===== src/rtl/uart_rx_ctrl.sv =====
// -----------------------------------------------------------------------------
// uart_rx_ctrl
//   Receive-side controller for the UART RX FIFO. It turns CPU reads of the
//   receive buffer into FIFO pops and flushes the FIFO on a clear request. It
//   also builds the line-status byte and the three receive interrupt sources:
//   data available, character timeout and line status.
//
//   Optional feature: define UART_RX_CHAR_TIMEOUT_EN to build the character
//   timeout counter. When it is not defined, char_to_irq is tied low.
//
// Ports
//   PCLK, PRESETn    clock; asynchronous active-low reset
//   enable           16x baud tick, one PCLK wide
//   LCR[7:0]         line control: [1:0] word length, [2] stop bits, [3] parity
//   FCR_trig[1:0]    RX trigger level select (1/4/8/14 entries)
//   fifo_clear       pulse: flush the RX FIFO
//   rbr_read         pulse: CPU read of RBR
//   lsr_read         pulse: CPU read of LSR
//   rx_fifo_out      FIFO head: [10] break, [9] parity err, [8] framing err,
//                    [7:0] data
//   rx_fifo_count    FIFO occupancy
//   rx_fifo_empty    FIFO empty
//   push_rx_fifo     RX engine push strobe
//   rx_overrun       overrun flag, valid in the push cycle
//   push_err         OR of the error flags of the entry being pushed
//   pop_rx_fifo      FIFO pop strobe
//   rbr_data         received data masked to the word length
//   lsr              line status {errFIFO, 0, 0, BI, FE, PE, OE, DR}
//   rx_avail_irq     occupancy at or above the trigger level
//   char_to_irq      character timeout
//   rx_ls_irq        line-status interrupt
//   ctrl_busy        high while a pop or a drain is in progress
// -----------------------------------------------------------------------------
module uart_rx_ctrl #(
   parameter int FIFO_DEPTH = 16,
   parameter int TO_CHARS   = 4,
   localparam int CNT_W     = $clog2(FIFO_DEPTH) + 1
) (
   input  logic             PCLK,
   input  logic             PRESETn,
   input  logic             enable,
   input  logic [7:0]       LCR,
   input  logic [1:0]       FCR_trig,
   input  logic             fifo_clear,
   input  logic             rbr_read,
   input  logic             lsr_read,
   input  logic [10:0]      rx_fifo_out,
   input  logic [CNT_W-1:0] rx_fifo_count,
   input  logic             rx_fifo_empty,
   input  logic             push_rx_fifo,
   input  logic             rx_overrun,
   input  logic             push_err,
   output logic             pop_rx_fifo,
   output logic [7:0]       rbr_data,
   output logic [7:0]       lsr,
   output logic             rx_avail_irq,
   output logic             char_to_irq,
   output logic             rx_ls_irq,
   output logic             ctrl_busy
);

   localparam logic [CNT_W-1:0] ERR_MAX = CNT_W'(FIFO_DEPTH);

   typedef enum logic [1:0] {S_IDLE, S_POP, S_DRAIN} state_t;

   state_t           r_state;
   logic             r_oe;
   logic [CNT_W-1:0] r_err_cnt;

   logic             w_pop;
   logic             w_err_inc;
   logic             w_err_dec;
   logic [1:0]       w_shift;
   logic [7:0]       w_mask;
   logic             w_pe;
   logic             w_fe;
   logic             w_bi;
   logic [7:0]       w_lsr;

   // Trigger level from the FCR select code
   function automatic logic [CNT_W-1:0] f_trig(input logic [1:0] sel);
      case (sel)
         2'b00:   f_trig = CNT_W'(1);
         2'b01:   f_trig = CNT_W'(4);
         2'b10:   f_trig = CNT_W'(8);
         default: f_trig = CNT_W'(14);
      endcase
   endfunction

   // Saturating up/down step of the error-in-FIFO count; simultaneous up and
   // down cancel out
   function automatic logic [CNT_W-1:0] f_err_next(input logic [CNT_W-1:0] cnt,
                                                   input logic inc, input logic dec);
      f_err_next = cnt;
      if (inc && !dec && cnt != ERR_MAX)
         f_err_next = cnt + 1'b1;
      else if (dec && !inc && cnt != '0)
         f_err_next = cnt - 1'b1;
   endfunction

   always_ff @(posedge PCLK or negedge PRESETn) begin
      if (!PRESETn) begin
         r_state <= S_IDLE;
      end else begin
         case (r_state)
            S_IDLE: begin
               if (fifo_clear)
                  r_state <= S_DRAIN;
               else if (rbr_read && !rx_fifo_empty)
                  r_state <= S_POP;
            end
            // A read arriving here is dropped; the bus cannot issue a new
            // read this soon after the previous one
            S_POP:   r_state <= S_IDLE;
            S_DRAIN: if (rx_fifo_empty) r_state <= S_IDLE;
            default: r_state <= S_IDLE;
         endcase
      end
   end

   // Draining pops every cycle the FIFO has data, including late pushes
   assign w_pop       = (r_state == S_POP) || ((r_state == S_DRAIN) && !rx_fifo_empty);
   assign pop_rx_fifo = w_pop;
   assign ctrl_busy   = (r_state != S_IDLE);

   // Word length 5..8 bits selects how many low data bits are kept
   assign w_shift  = 2'd3 - LCR[1:0];
   assign w_mask   = 8'hFF >> w_shift;
   assign rbr_data = rx_fifo_empty ? 8'h00 : (rx_fifo_out[7:0] & w_mask);

   // Overrun is sticky; a new overrun beats a clearing LSR read
   always_ff @(posedge PCLK or negedge PRESETn) begin
      if (!PRESETn)
         r_oe <= 1'b0;
      else if (push_rx_fifo && rx_overrun)
         r_oe <= 1'b1;
      else if (lsr_read)
         r_oe <= 1'b0;
   end

   assign w_err_inc = push_rx_fifo & push_err;
   assign w_err_dec = w_pop & (|rx_fifo_out[10:8]);

   always_ff @(posedge PCLK or negedge PRESETn) begin
      if (!PRESETn)
         r_err_cnt <= '0;
      else if ((r_state == S_IDLE) && fifo_clear)
         r_err_cnt <= '0;
      else
         r_err_cnt <= f_err_next(r_err_cnt, w_err_inc, w_err_dec);
   end

   assign w_pe  = !rx_fifo_empty & rx_fifo_out[9];
   assign w_fe  = !rx_fifo_empty & rx_fifo_out[8];
   assign w_bi  = !rx_fifo_empty & rx_fifo_out[10];
   assign w_lsr = {(r_err_cnt != '0), 2'b00, w_bi, w_fe, w_pe, r_oe, !rx_fifo_empty};

   // Status and interrupt outputs read as zero while reset is held, even if
   // the FIFO still reports contents
   assign lsr          = PRESETn ? w_lsr : 8'h00;
   assign rx_ls_irq    = PRESETn & (r_oe | w_pe | w_fe | w_bi);
   assign rx_avail_irq = PRESETn & (rx_fifo_count >= f_trig(FCR_trig));

`ifdef UART_RX_CHAR_TIMEOUT_EN
   localparam int TO_W = $clog2(TO_CHARS * 16 * 12 + 1);

   logic [3:0]      w_bits;
   logic [TO_W-1:0] w_thr;
   logic [TO_W-1:0] r_to_cnt;
   logic            r_char_to;
   logic            w_to_clr;
   logic            w_to_inc;
   logic            w_unused;

   // Character length: start + data + parity + stop bits
   assign w_bits   = 4'd6 + {2'b00, LCR[1:0]} + {3'b000, LCR[3]} + (LCR[2] ? 4'd2 : 4'd1);
   assign w_thr    = TO_W'(TO_CHARS * 16 * int'(w_bits));
   assign w_to_clr = push_rx_fifo | w_pop | rx_fifo_empty;
   assign w_to_inc = enable & (r_state == S_IDLE) & (r_to_cnt < w_thr);

   always_ff @(posedge PCLK or negedge PRESETn) begin
      if (!PRESETn) begin
         r_to_cnt  <= '0;
         r_char_to <= 1'b0;
      end else begin
         if (w_to_clr)
            r_to_cnt <= '0;
         else if (w_to_inc)
            r_to_cnt <= r_to_cnt + 1'b1;

         // Raise on the tick that reaches the threshold; the >= term keeps
         // it raised if LCR shrinks the threshold below a held count
         if (push_rx_fifo || w_pop || (r_state == S_DRAIN))
            r_char_to <= 1'b0;
         else if (!rx_fifo_empty &&
                  ((w_to_inc && (r_to_cnt == w_thr - 1'b1)) || (r_to_cnt >= w_thr)))
            r_char_to <= 1'b1;
      end
   end

   assign char_to_irq = r_char_to;
   assign w_unused    = ^LCR[7:4];
`else
   logic w_unused;

   assign char_to_irq = 1'b0;
   assign w_unused    = ^{LCR[7:2], enable};
`endif

endmodule


===== config.mk =====
export PLATFORM = ihp-sg13g2
export DESIGN_NAME = uart_rx_ctrl
export DESIGN_NICKNAME = d
export VERILOG_FILES = /design/src/rtl/uart_rx_ctrl.sv
export SDC_FILE = /design/constraint.sdc
export NUM_CORES = 1
export LEC_CHECK = 0
export BUFFER_PORTS_ARGS = -buffer_cell sg13g2_buf_4
export CELL_PAD_IN_SITES_DETAIL_PLACEMENT = 1
export CELL_PAD_IN_SITES_GLOBAL_PLACEMENT = 1
export CORE_MARGIN = 20
export CORE_UTILIZATION = 31
export DETAILED_ROUTE_END_ITERATION = 10
export PLACE_DENSITY_LB_ADDON = 0.1
export SLEW_MARGIN = 20
export SYNTH_ARGS = -nofsm -noshare
export SYNTH_HDL_FRONTEND = slang
export SYNTH_SLANG_ARGS = --single-unit

===== constraint.sdc =====
create_clock -name PCLK -period 2.14 [get_ports PCLK]
set_input_delay 0.214 -clock PCLK [delete_from_list [all_inputs] [get_ports PCLK]]
set_output_delay 0.214 -clock PCLK [all_outputs]
set_load 0.1 [all_outputs]

* Word level (Yosys, flattened, before mapping) *
Cells that the tools add are included.

storage, ports and cells
  logic and storage cells = 58
  register bits = 8
  output and inout port bits = 21

operators by class
  bitwise gates (word level) = 11
  equal/unequal tests = 7
  shift operators = 1
  multiplexer cells = 12
  reductions and logical operators = 20
  add/subtract/negate cells = 3
  order comparisons = 1

operators with widths
  operator                                                               count
  8-bit two-way mux                                                      2
  5-bit two-way mux                                                      3
  4-bit case mux with 3 select lines                                     1
  8-bit AND                                                              1
  1-bit logical AND                                                      8
  8-bit by 2-bit >> shifter with 8-bit output, first input constant      1
  1-bit AND                                                              7
  2-bit two-way mux                                                      3
  5-bit by 1-bit adder with 5-bit output, second input constant          1
  5-bit >= comparator                                                    1
  5-bit != test, second input constant                                   1
  5-bit nonzero test                                                     1
  5-bit by 1-bit subtractor with 5-bit output, second input constant     1
  2-bit by 1-bit equality test with 1-bit output, second input constant  2
  2-bit equality test, second input constant                             2
  2-bit zero test                                                        2
  2-bit case mux with 2 select lines                                     1
  2-bit nonzero test                                                     2
  1-bit zero test                                                        3
  3-bit != test, second input constant                                   1
  1-bit bitwise OR                                                       3
  3-bit nonzero test                                                     1
  3-bit OR reduction                                                     1
  1-bit two-way mux                                                      2
  other kinds (4)                                                        4

* Logic depth before layout (Yosys ltp) *
Gate-level depths: netlist (run 1).

  depth after elaboration = 9
  depth in mapped cells = 8

* Least setup slack after synthesis (run 1) *
OpenSTA, ideal clock, no wires.

  kind = input to output
  start = input port rx_fifo_empty
  end = output port rx_ls_irq
  required time = 1926 ps
  arrival = 1510 ps
  stages on the path = 4
  buffers on the path = 1
  path slack = 416 ps
  cell sequence = buf_8 nor2b_1 a21oi_1 inv_1

on the way
  word-level cells in the longest chain between the ends = 6
  elaborated cells on any way between the ends = 8
  those cells by class = bitwise (7); reduce/logical (1)

ends and longest elaborated chain
  element                        line           RTL
  start: declaration             49             input logic rx_fifo_empty,
  1-bit zero test *              153, 154, 155
  1-bit AND                      153            assign w_pe = !rx_fifo_empty & rx_fifo_out[9];
  1-bit bitwise OR (2 in a row)  161            assign rx_ls_irq = PRESETn & (r_oe | w_pe | w_fe | w_bi);
  1-bit bitwise OR *             161
  1-bit AND *                    161
  end: declaration               58             output logic rx_ls_irq,

Every way passes the cells marked *; elsewhere a longest branch is shown, timed or not.

* Final worst setup path (run 1) *
  start = register r_state[1]
  end = register r_err_cnt[3]

on the way
  word-level cells in the longest chain between the ends = 9
  elaborated cells on any way between the ends = 15
  those cells by class = eq/ne (2); mux (2); bitwise (1); reduce/logical (10)

ends and longest elaborated chain
  element                         line  RTL
  start: declaration              66    state_t r_state;
  start signal: assignment        103   r_state <= S_IDLE;
  start signal: assignment        108   r_state <= S_DRAIN;
  start signal: assignment        110   r_state <= S_POP;
  2-bit equality test             122   assign w_pop = (r_state == S_POP) || ((r_state == S_DRAIN) && !rx_fifo_empty);
  1-bit logical AND               122
  1-bit logical OR                122
  1-bit AND                       142   assign w_err_dec = w_pop & (|rx_fifo_out[10:8]);
  1-bit zero test                 95    if (inc && !dec && cnt != ERR_MAX)
  1-bit logical AND (2 in a row)  95
  5-bit two-way mux               95
  5-bit two-way mux               147   else if ((r_state == S_IDLE) && fifo_clear)
  end signal: assignment          150   r_err_cnt <= f_err_next(r_err_cnt, w_err_inc, w_err_dec);
  end: declaration                68    logic [CNT_W-1:0] r_err_cnt;

Parallel ways exist; a longest one is shown, timed or not.
A chain may end at the register's enable or synchronous reset.

==> results of run 1 <==
## layer usage
layer   part of all wire [%]  track usage, %  vias to the layer above
Metal5                     0               0                        -
Metal4                  0.42               0                        0
Metal3                    45           7.558                        6
Metal2                    55           12.57                      331
Metal1                     -               -                      414
## logic make-up after synthesis
kind of cell	Yosys count	synth area share (%)
XOR/XNOR	4	4.791
AO/OA/AOI/OAI	13	11.37
multiplexers	4	6.138
buffers and inverters	11	7.336
other	1	0.5988
flip-flops	8	32.34
AND/OR/NAND/NOR	51	37.43
## registers in the layout (all words and copies together) (netlist names)
| signal | count |
|---|---|
| r_state | 2 |
| r_err_cnt | 5 |
| r_oe | 1 |
## power by group through the flow
stage	combinational [mW]	sequential (mW)	clock, mW
2_1_floorplan	0.215	0.272	0
3_3_place_gp	0.296	0.278	0
3_5_place_dp	0.300	0.279	0
4_1_cts	0.301	0.277	0.0582
5_1_grt	0.322	0.281	0.0627
6_report	0.298	0.277	0.0572
## through the flow
step                      utilization (%)  instances  area [µm²]
after detailed placement            53.07        138        1863
after floorplan                         -         94        1227
after global placement              53.07        138        1863
final                               53.85        141        1891
after CTS                           53.85        141        1891
after global routing                53.85        141        1891
## layout make-up
type	count	area [µm²]	share of cell area, %
multi-input cells	72	723.9	38.29
tie cells	3	21.77	1.152
clock buffers	3	27.22	1.440
flip-flops and latches	8	391.9	20.73
repair buffers	48	682.2	36.08
inverters	7	43.55	2.303
## worst min path at each step
| stage | from | to | cells after the start |
|---|---|---|---|
| after global routing | fifo_clear | r_state[0]$_DFFE_PN0P_ | 2 |
| after CTS | fifo_clear | r_state[0]$_DFFE_PN0P_ | 2 |
| after detailed placement | r_state[0]$_DFFE_PN0P_ | r_state[1]$_DFFE_PN0P_ | 1 |
| after global placement | r_state[0]$_DFFE_PN0P_ | r_state[1]$_DFFE_PN0P_ | 1 |
| final | fifo_clear | r_state[0]$_DFFE_PN0P_ | 2 |
| after floorplan | r_state[0]$_DFFE_PN0P_ | r_state[1]$_DFFE_PN0P_ | 1 |
## cells in the final DEF (no fill, tap or decap), drive strengths merged
cell type | netlist | routed
and2 | 8 | 8
nor3 | 3 | 3
xnor2 | 2 | 2
buf | 4 | 51
or2 | 1 | 1
or3 | 1 | 1
a221oi | 3 | 3
a22oi | 2 | 2
dfrbpq | 8 | 8
mux2 | 4 | 4
nor2 | 11 | 11
xor2 | 2 | 2
nor2b | 11 | 11
or4 | 1 | 1
and3 | 1 | 1
nand4 | 1 | 1
tielo | 1 | 3
inv | 7 | 7
nand2b | 3 | 3
o21ai | 4 | 4
nor4 | 3 | 3
nand2 | 5 | 5
nand3 | 2 | 2
a21oi | 4 | 4
==> metrics, run 1 <==
number of antenna repair diodes 0; most frequent cells after synthesis 11 x nor2_1, 11 x nor2b_1, 8 x and2_1, 8 x dfrbpq_1, 6 x inv_1; cell taking the most area after synthesis dfrbpq_1; area growth from synthesis to layout 55.99%; critical path launch point r_state[1]$_DFFE_PN0P_; setup repair after global routing missed its margin false; Finish-stage setup viols 0; count of inserted tapcells 0; CTS Sinks 8; DRT Wirelength around 3500 µm; Design Power 0.6319 mW; CP cell instances nand2b_1 > mux2_2 > o21ai_1 > o21ai_1 > a221oi_1 > mux2_1; post-synth cell types 27; cts repair resizes 0; combinational power share a little under half; vias ~750; vias in the first global route approximately 840; Sequential Power Share 43.8%; layout cell share with drive strength beyond 1 between 30% and 40%; number of DRC violations after detailed-routing iteration 0 25; root buf cell buf_2; Final nets ~180; cells taking the most area after synthesis dfrbpq_1 32%, nor2b_1 8.2%, nor2_1 6.6%, and2_1 6.0%, mux2_1 4.5%; internal portion of total power ~0.39 mW; slack of the worst reg-to-reg path between 0.8 and 0.9 ns; HPWL after detailed placement 3206 µm; clock share of power 9.0%; number of setup buffers added after CTS 0; average vias per placed instance approximately 5.3; number of warning messages in the yosys log 1; leakage roughly 100 nW; max-fanout violation count 0; Avg Synthesized Cell Area between 10 and 15 µm²; Hold/Removal Path Class primary input to flip-flop; arrival time at the worst endpoint between 1 and 1.5 ns; Pre-antenna DRT Iters 4; cts bufs inserted 3; FILL cells 263; port bufs 46; Slew @ Worst Pin about 0.21 ns; maximum number of pins on one net before global-route repair 9; Metal4 layer wire length in the routed design 15 µm; endpoint class of the critical path flip-flop; DRC Markers 0; Synth Flop Type dfrbpq_1; area share of the largest cell type after synthesis around a third; Final Wtd Congestion between 0.5 and 0.6; insertion delay to the later sink of the worst-skew pair about 0.15 ns; Largest delay share family, worst path compound AO/OA/AOI/OAI gates; global-route usage over all layers under 10%; crit-path most repeated cell o21ai_1; Reg clk slew, reported paths roughly 0.050 ns; Max-slew headroom about nine tenths; start-to-end type of the worst setup path flip-flop to flip-flop; height of the die slightly above 100 µm; reported net switching power about 0.24 mW; global-route wire length before repair roughly 5500 µm; width of the die ~100 µm; H-tree depth 1; VDD IR-drop max about 2700 µV; power density over the cells 334.2 mW/mm²; Core ar. around 0.0035 mm²; placement-stage worst setup slack 0.7786 ns; count of pins over their slew limit 0; largest fanout on the critical path 4; count of buffering cells on the critical path with inverters included 0; Mapped Cells 92; ANT nets after route 0; Bufs on Longest Clock Path 2; # IOs 57; result of the run completed; remaining global-route overflow 0; fin crit period 1.263 ns; RR Endpoint r_err_cnt[3]$_DFFE_PN0P_; final routed wire length divided by cell count between 20 and 30 µm; post-route Metal2 wirelength between 1500 and 2000 µm; R2R cell count 6; Req. time, crit path approximately 2.2 ns; TritonCTS clock tree done; switching part of the total power a little under two fifths; number of gates on the worst path with buffers counted 6; number of endpoints with negative hold slack in the final report 0; area of the die between 0.01 and 0.015 mm²; Mapped Area ~0.0012 mm²; capture point of the critical path r_err_cnt[3]$_DFFE_PN0P_; length of routed Metal3 wiring around 1600 µm; sort of element at the start of the critical path flip-flop; # hold bufs at CTS 0; final setup slack of the worst path about 0.9 ns; total of max-cap violations 0; Starting Density between 30% and 40%; Crit Reg-Reg Startpoint r_state[1]$_DFFE_PN0P_; maximum clock rate about 0.79 GHz; largest incremental delay on the critical path approximately 0.21 ns; worst clock skew 0.004810 ns; Final Hold Slack around 0.20 ns; critical-path cell with the highest stage delay dfrbpq_1; Final period util 59.02%; antenna violations before repair 0; # rows 15; Seq/Total Area, Yosys about a third; sum of negative setup slack 0 ns; number of synthesized register bits 8
Power figures use the tool's default switching activity.
==> inputs of run 2 (changes only) <==
--- a/config.mk
+++ b/config.mk
@@ -9,7 +9,7 @@
 export CELL_PAD_IN_SITES_DETAIL_PLACEMENT = 1
 export CELL_PAD_IN_SITES_GLOBAL_PLACEMENT = 1
 export CORE_MARGIN = 20
-export CORE_UTILIZATION = 31
+export CORE_UTILIZATION = 29
 export DETAILED_ROUTE_END_ITERATION = 10
 export PLACE_DENSITY_LB_ADDON = 0.1
 export SLEW_MARGIN = 20
==> constraint.sdc (replaced) <==
create_clock -name PCLK -period 1.3 [get_ports PCLK]
set_input_delay 0.13 -clock PCLK [delete_from_list [all_inputs] [get_ports PCLK]]
set_output_delay 0.13 -clock PCLK [all_outputs]
set_load 0.1 [all_outputs]
==> run 2 against run 1 <==
Compared with the run above: sequential share of layout area decreased by 0.28 points; critical path depth unchanged; clock power increased by 66%; design area increased by 1.8%; register-to-register slack got worse by 0.76 ns; critical endpoint unchanged; first-iteration DRC count decreased by 32%; total power increased by 66%; die area increased by 4.2%; cell count increased by 2.8%; clock-buffer cell count unchanged; hold slack got worse by 0.086 ns.
==> metrics, run 2 (same netlist as run 1, synthesis figures left out) <==
result of the run completed; count of pins over their slew limit 0; height of the die 104.7 µm; Starting Density between 30% and 40%; largest fanout on the critical path 4; start-to-end type of the worst setup path flip-flop to flip-flop; global-route wire length before repair approximately 5300 µm; count of inserted tapcells 0; number of gates on the worst path with buffers counted 6; global-route usage over all layers roughly 4.6%; Core ar. 0.003890 mm²; Max-slew headroom 90.78%; width of the die 104.7 µm; Final nets approximately 180; root buf cell buf_2; startpoint of the lowest-slack hold path fifo_clear; Final Wtd Congestion ~0.6; Req. time, crit path around 1.3 ns; H-tree depth 1; leading cell type in the layout, fill and taps excluded buf_4; most frequent cells in the layout 46 x buf_4, 11 x nor2_1, 10 x nor2b_1; # IOs 57; number of DRC violations after detailed-routing iteration 0 17; max-fanout violation count 0; Final period util slightly above 90%; remaining global-route overflow 0; slack of the worst reg-to-reg path about 0.11 ns; R2R cell count 6; flip-flop count of the largest register after layout 5; # rows 16; worst clock skew around 0.0034 ns; critical-path cell with the highest stage delay a221oi_1; FILL cells slightly above 300; port bufs 46; largest incremental delay on the critical path between 0.2 and 0.25 ns; sort of element at the start of the critical path flip-flop; area of the die 0.01095 mm²; sum of negative setup slack 0 ns; Largest delay share family, worst path multiplexers; maximum number of pins on one net before global-route repair 9; Slew @ Worst Pin 0.2311 ns; FF+latch area slightly below 400 µm²; cell area after layout between 0.0015 and 0.002 mm²; setup repair after global routing missed its margin false; Hold/Removal Path Class primary input to flip-flop; power density over the cells around 540 mW/mm²; maximum clock rate 0.8439 GHz; cts bufs inserted 3; antenna violations before repair 0; Reg clk slew, reported paths about 0.050 ns; fin crit period about 1.2 ns; Area after DPL 0.001889 mm²; critical path launch point r_state[1]$_DFFE_PN0P_; area growth from synthesis to layout 58.83%; VDD IR-drop max about 7200 µV; vias in the first global route 813; Pre-antenna DRT Iters 4; final routed wire length divided by cell count between 20 and 25 µm; endpoint class of the critical path flip-flop; leakage approximately 120 nW; CTS Sinks 8; DRT Wirelength approximately 3500 µm; capture point of the critical path r_err_cnt[3]$_DFFE_PN0P_; Crit Reg-Reg Startpoint r_state[1]$_DFFE_PN0P_; arrival time at the worst endpoint 1.22 ns; number of endpoints with negative hold slack in the final report 0; layout cell share with drive strength beyond 1 36.55%; count of buffering cells on the critical path with inverters included 0; Finish-stage setup viols 0; vias about 760; # hold bufs at CTS 0; average vias per placed instance 5.248; Bufs on Longest Clock Path 2; total of max-cap violations 0; TritonCTS clock tree done; DRC Markers 0; ANT nets after route 0; registers with the highest flip-flop counts r_err_cnt x5, r_state x2, r_oe x1; RR Endpoint r_err_cnt[3]$_DFFE_PN0P_; insertion delay to the later sink of the worst-skew pair roughly 0.15 ns; area of combinational cells with multiple inputs approximately 730 µm²; register with the most flip-flops r_err_cnt; number of antenna repair diodes 0; HPWL after detailed placement ~3100 µm; CP cell instances nand2b_1 > mux2_2 > nor2_1 > xor2_1 > a221oi_1 > mux2_1
## run 2: cell types whose count changed in the layout (fill, tap and decap cells not counted), sizes merged
cell and change:
buf +4
## run 2: where the power goes
part | total, mW | internal [mW] | switching [mW]
Clock | 0.0949 | 0.0455 | 0.0493
Combinational | 0.495 | 0.194 | 0.301
Sequential | 0.458 | 0.409 | 0.0481
Total | 1.05 | 0.649 | 0.399
## run 2: metal layers
metal	global-route usage (%)	vias up	routed length (µm)	part of all wire, %
Metal1	-	421	-	-
Metal2	11.18	336	1733	49
Metal3	7.669	4	1772	50
Metal4	0	0	20	0.57
Metal5	0	-	0	0
## run 2: through the flow
stage,hold WS (ns),cells,power (mW),setup WS [ns],util (%)
global placement,0.2532,141,0.9478,0.07298,48.55
detailed placement,0.2678,141,0.9583,0.05738,48.55
global route,0.1096,145,1.101,0.0005314,49.49
CTS,0.1147,144,1.055,0.05359,49.25
floorplan,0.1914,94,0.8034,0.02741,-
finish,0.1173,145,1.047,0.1150,49.49
## run 2: cell type report
cell class,count,area share (%)
multi-input cells,72,37.79
repair buffers,52,36.95
flip-flops and latches,8,20.45
inverters,7,2.262
clock buffers,3,1.414
tie cells,3,1.131
## run 2: timing repair
action / CTS / global route
resized for setup: 0 / 1
setup buffers: 0 / 1
setup endpoints to repair: 0 / 1
## run 2: how the worst min path moves through the flow
stage,to,slack (ns),cells after the start
finish,r_state[0]$_DFFE_PN0P_,0.12,2
floorplan,r_state[0]$_DFFE_PN0P_,0.19,1
CTS,r_state[0]$_DFFE_PN0P_,0.11,2
detailed placement,r_state[1]$_DFFE_PN0P_,0.27,1
global route,r_state[0]$_DFFE_PN0P_,0.11,2
global placement,r_state[1]$_DFFE_PN0P_,0.25,1
==> inputs of run 3 (changes only) <==
--- a/config.mk
+++ b/config.mk
@@ -5,12 +5,13 @@
 export SDC_FILE = /design/constraint.sdc
 export NUM_CORES = 1
 export LEC_CHECK = 0
-export BUFFER_PORTS_ARGS = -buffer_cell sg13g2_buf_4
+export CAP_MARGIN = 20
 export CELL_PAD_IN_SITES_DETAIL_PLACEMENT = 1
 export CELL_PAD_IN_SITES_GLOBAL_PLACEMENT = 1
-export CORE_MARGIN = 20
-export CORE_UTILIZATION = 29
+export CORE_AREA = 20 20 83 86
 export DETAILED_ROUTE_END_ITERATION = 10
+export DIE_AREA = 0 0 103 106
+export DONT_BUFFER_PORTS = 1
 export PLACE_DENSITY_LB_ADDON = 0.1
 export SLEW_MARGIN = 20
 export SYNTH_ARGS = -nofsm -noshare
==> run 3 against run 2 <==
Compared with the run above: design area fell by 28%; largest cell class unchanged; fmax shrank 1.6%; global-route usage decreased by 0.74 points; register-to-register slack got worse by 0.02 ns; worst setup slack got worse by 0.020 ns; sequential power about the same; sequential cell count did not move; via count is 17% lower; wire length is 12% lower; total power decreased by 7.7%; sequential share of layout area grew 7.9 points.
==> metrics, run 3 (same netlist as run 1, synthesis figures left out) <==
result of the run completed; Pre-antenna DRT Iters 4; area of the die about 0.011 mm²; Req. time, crit path between 1 and 1.5 ns; Final Wtd Congestion roughly 0.57; DRT Wirelength roughly 3100 µm; worst clock skew 0.005393 ns; R2R cell count 6; number of DRC violations after detailed-routing iteration 0 16; H-tree depth 1; root buf cell buf_2; endpoint class of the critical path flip-flop; Finish-stage setup viols 0; average vias per placed instance 5.694; fin crit period around 1.2 ns; number of setup buffers added after CTS 0; number of instances on the worst hold path 1; power density over the cells a little under 700 mW/mm²; final routed wire length divided by cell count ~28 µm; Reg clk slew, reported paths about 0.05 ns; # rows 16; WHS Endpoint r_state[0]$_DFFE_PN0P_; Bufs on Longest Clock Path 2; start-to-end type of the worst setup path flip-flop to flip-flop; maximum clock rate 0.8301 GHz; Largest delay share family, worst path compound AO/OA/AOI/OAI gates; RR Endpoint r_err_cnt[3]$_DFFE_PN0P_; port bufs 0; arrival time at the worst endpoint around 1.2 ns; global-route usage over all layers 3.863%; startpoint of the lowest-slack hold path rx_fifo_empty; final setup slack of the worst path 0.09530 ns; flip-flop count of the largest register after layout 5; max-fanout violation count 0; sum of negative setup slack 0 ns; Max-slew headroom a little over 80%; Core ar. about 0.0038 mm²; slack of the worst reg-to-reg path between 0.09 and 0.1 ns; antenna violations before repair 0; critical-path cell with the highest stage delay a221oi_1; CTS Sinks 8; total of max-cap violations 0; number of antenna repair diodes 0; insertion delay to the later sink of the worst-skew pair approximately 0.15 ns; VDD IR-drop max around 3700 µV; Hold/Removal Path Class primary input to flip-flop; utilization after layout between 30% and 40%; global-route wire length before repair approximately 4500 µm; largest fanout on the critical path 4; Starting Density 32.12%; Cells after DPL around 110; Crit Reg-Reg Startpoint r_state[1]$_DFFE_PN0P_; number of endpoints with negative hold slack in the final report 0; vias between 600 and 700; setup repair after global routing missed its margin false; area growth from synthesis to layout 14.67%; placement-stage worst setup slack 0.09329 ns; Design Power between 0.9 and 1 mW; crit-path most repeated cell o21ai_1; most frequent cells in the layout 12 x buf_2, 11 x nor2_1, 10 x nor2b_1; largest incremental delay on the critical path ~0.21 ns; Final period util between 90 and 100%; CP cell instances nand2b_1 > mux2_2 > o21ai_1 > o21ai_1 > a221oi_1 > mux2_1; count of pins over their slew limit 0; non-filler cells, final roughly 110; sort of element at the start of the critical path flip-flop; width of the die approximately 100 µm; leakage about 140 nW; HPWL after detailed placement approximately 2800 µm; count of inserted tapcells 0; ANT nets after route 0; remaining global-route overflow 0; # hold bufs at CTS 0; maximum number of pins on one net before global-route repair 13; Slew @ Worst Pin between 0.4 and 0.5 ns; count of buffering cells on the critical path with inverters included 0; height of the die about 110 µm; register with the most flip-flops r_err_cnt; vias in the first global route ~680; cts bufs inserted 3; layout cell share with drive strength beyond 1 18.02%; registers with the highest flip-flop counts r_err_cnt x5, r_state x2, r_oe x1; TritonCTS clock tree done; leading cell type in the layout, fill and taps excluded buf_2; Final nets around 150; DRC Markers 0; cts repair resizes 0; # IOs 57
-- run 3: changes by cell type in the layout (fill, tap and decap cells not counted) --
cell   previous run  this run
buf_4            46         4
buf_2             3        12
buf_1             6         5
-- run 3: cell type report --
cell class,count,area (µm²)
clock buffers,3,27.22
fillers,294,2384
inverters,7,43.55
multi-input cells,72,727.6
flip-flops and latches,8,393.7
tie cells,3,21.77
repair buffers,18,176.0
-- run 3: worst max-delay path by stage --
stage / from / endpoint / cells after the start / slack, ns
2_1_floorplan: rx_fifo_empty / rbr_data[5] / 2 / 0.03
3_3_place_gp: r_state[1]$_DFFE_PN0P_ / r_err_cnt[3]$_DFFE_PN0P_ / 6 / 0.08
3_5_place_dp: r_state[1]$_DFFE_PN0P_ / r_err_cnt[3]$_DFFE_PN0P_ / 6 / 0.09
4_1_cts: r_state[1]$_DFFE_PN0P_ / r_err_cnt[3]$_DFFE_PN0P_ / 6 / 0.07
5_1_grt: r_state[1]$_DFFE_PN0P_ / r_err_cnt[3]$_DFFE_PN0P_ / 6 / 0.003
6_report: r_state[1]$_DFFE_PN0P_ / r_err_cnt[3]$_DFFE_PN0P_ / 6 / 0.1
-- run 3: power by group --
group | switching [mW] | internal (mW)
clock network | 0.0497 | 0.0455
logic | 0.281 | 0.132
registers | 0.0493 | 0.410
total | 0.380 | 0.587
-- run 3: routing by layer --
layer	global-route usage (%)	wire length, µm
Metal3	5.365	1171
Metal2	10.94	1897
Metal4	0	40
Metal5	0	0
-- run 3: worst register-to-register path, delay by kind of cell (launching register included) --
kind               cells  stage delay (ns)
AOI/OAI and AO/OA      3             0.43
DFF                    1             0.20
muxes                  2             0.38
and+or+nand+nor        1             0.07
-- run 3: per-stage QoR --
stage | instance area, µm² | hold WS [ns]
global route | 1390 | 0.01585
finish | 1390 | 0.03107
floorplan | 1230 | 0.1914
detailed placement | 1361 | 0.1959
global placement | 1361 | 0.1939
CTS | 1388 | 0.02943
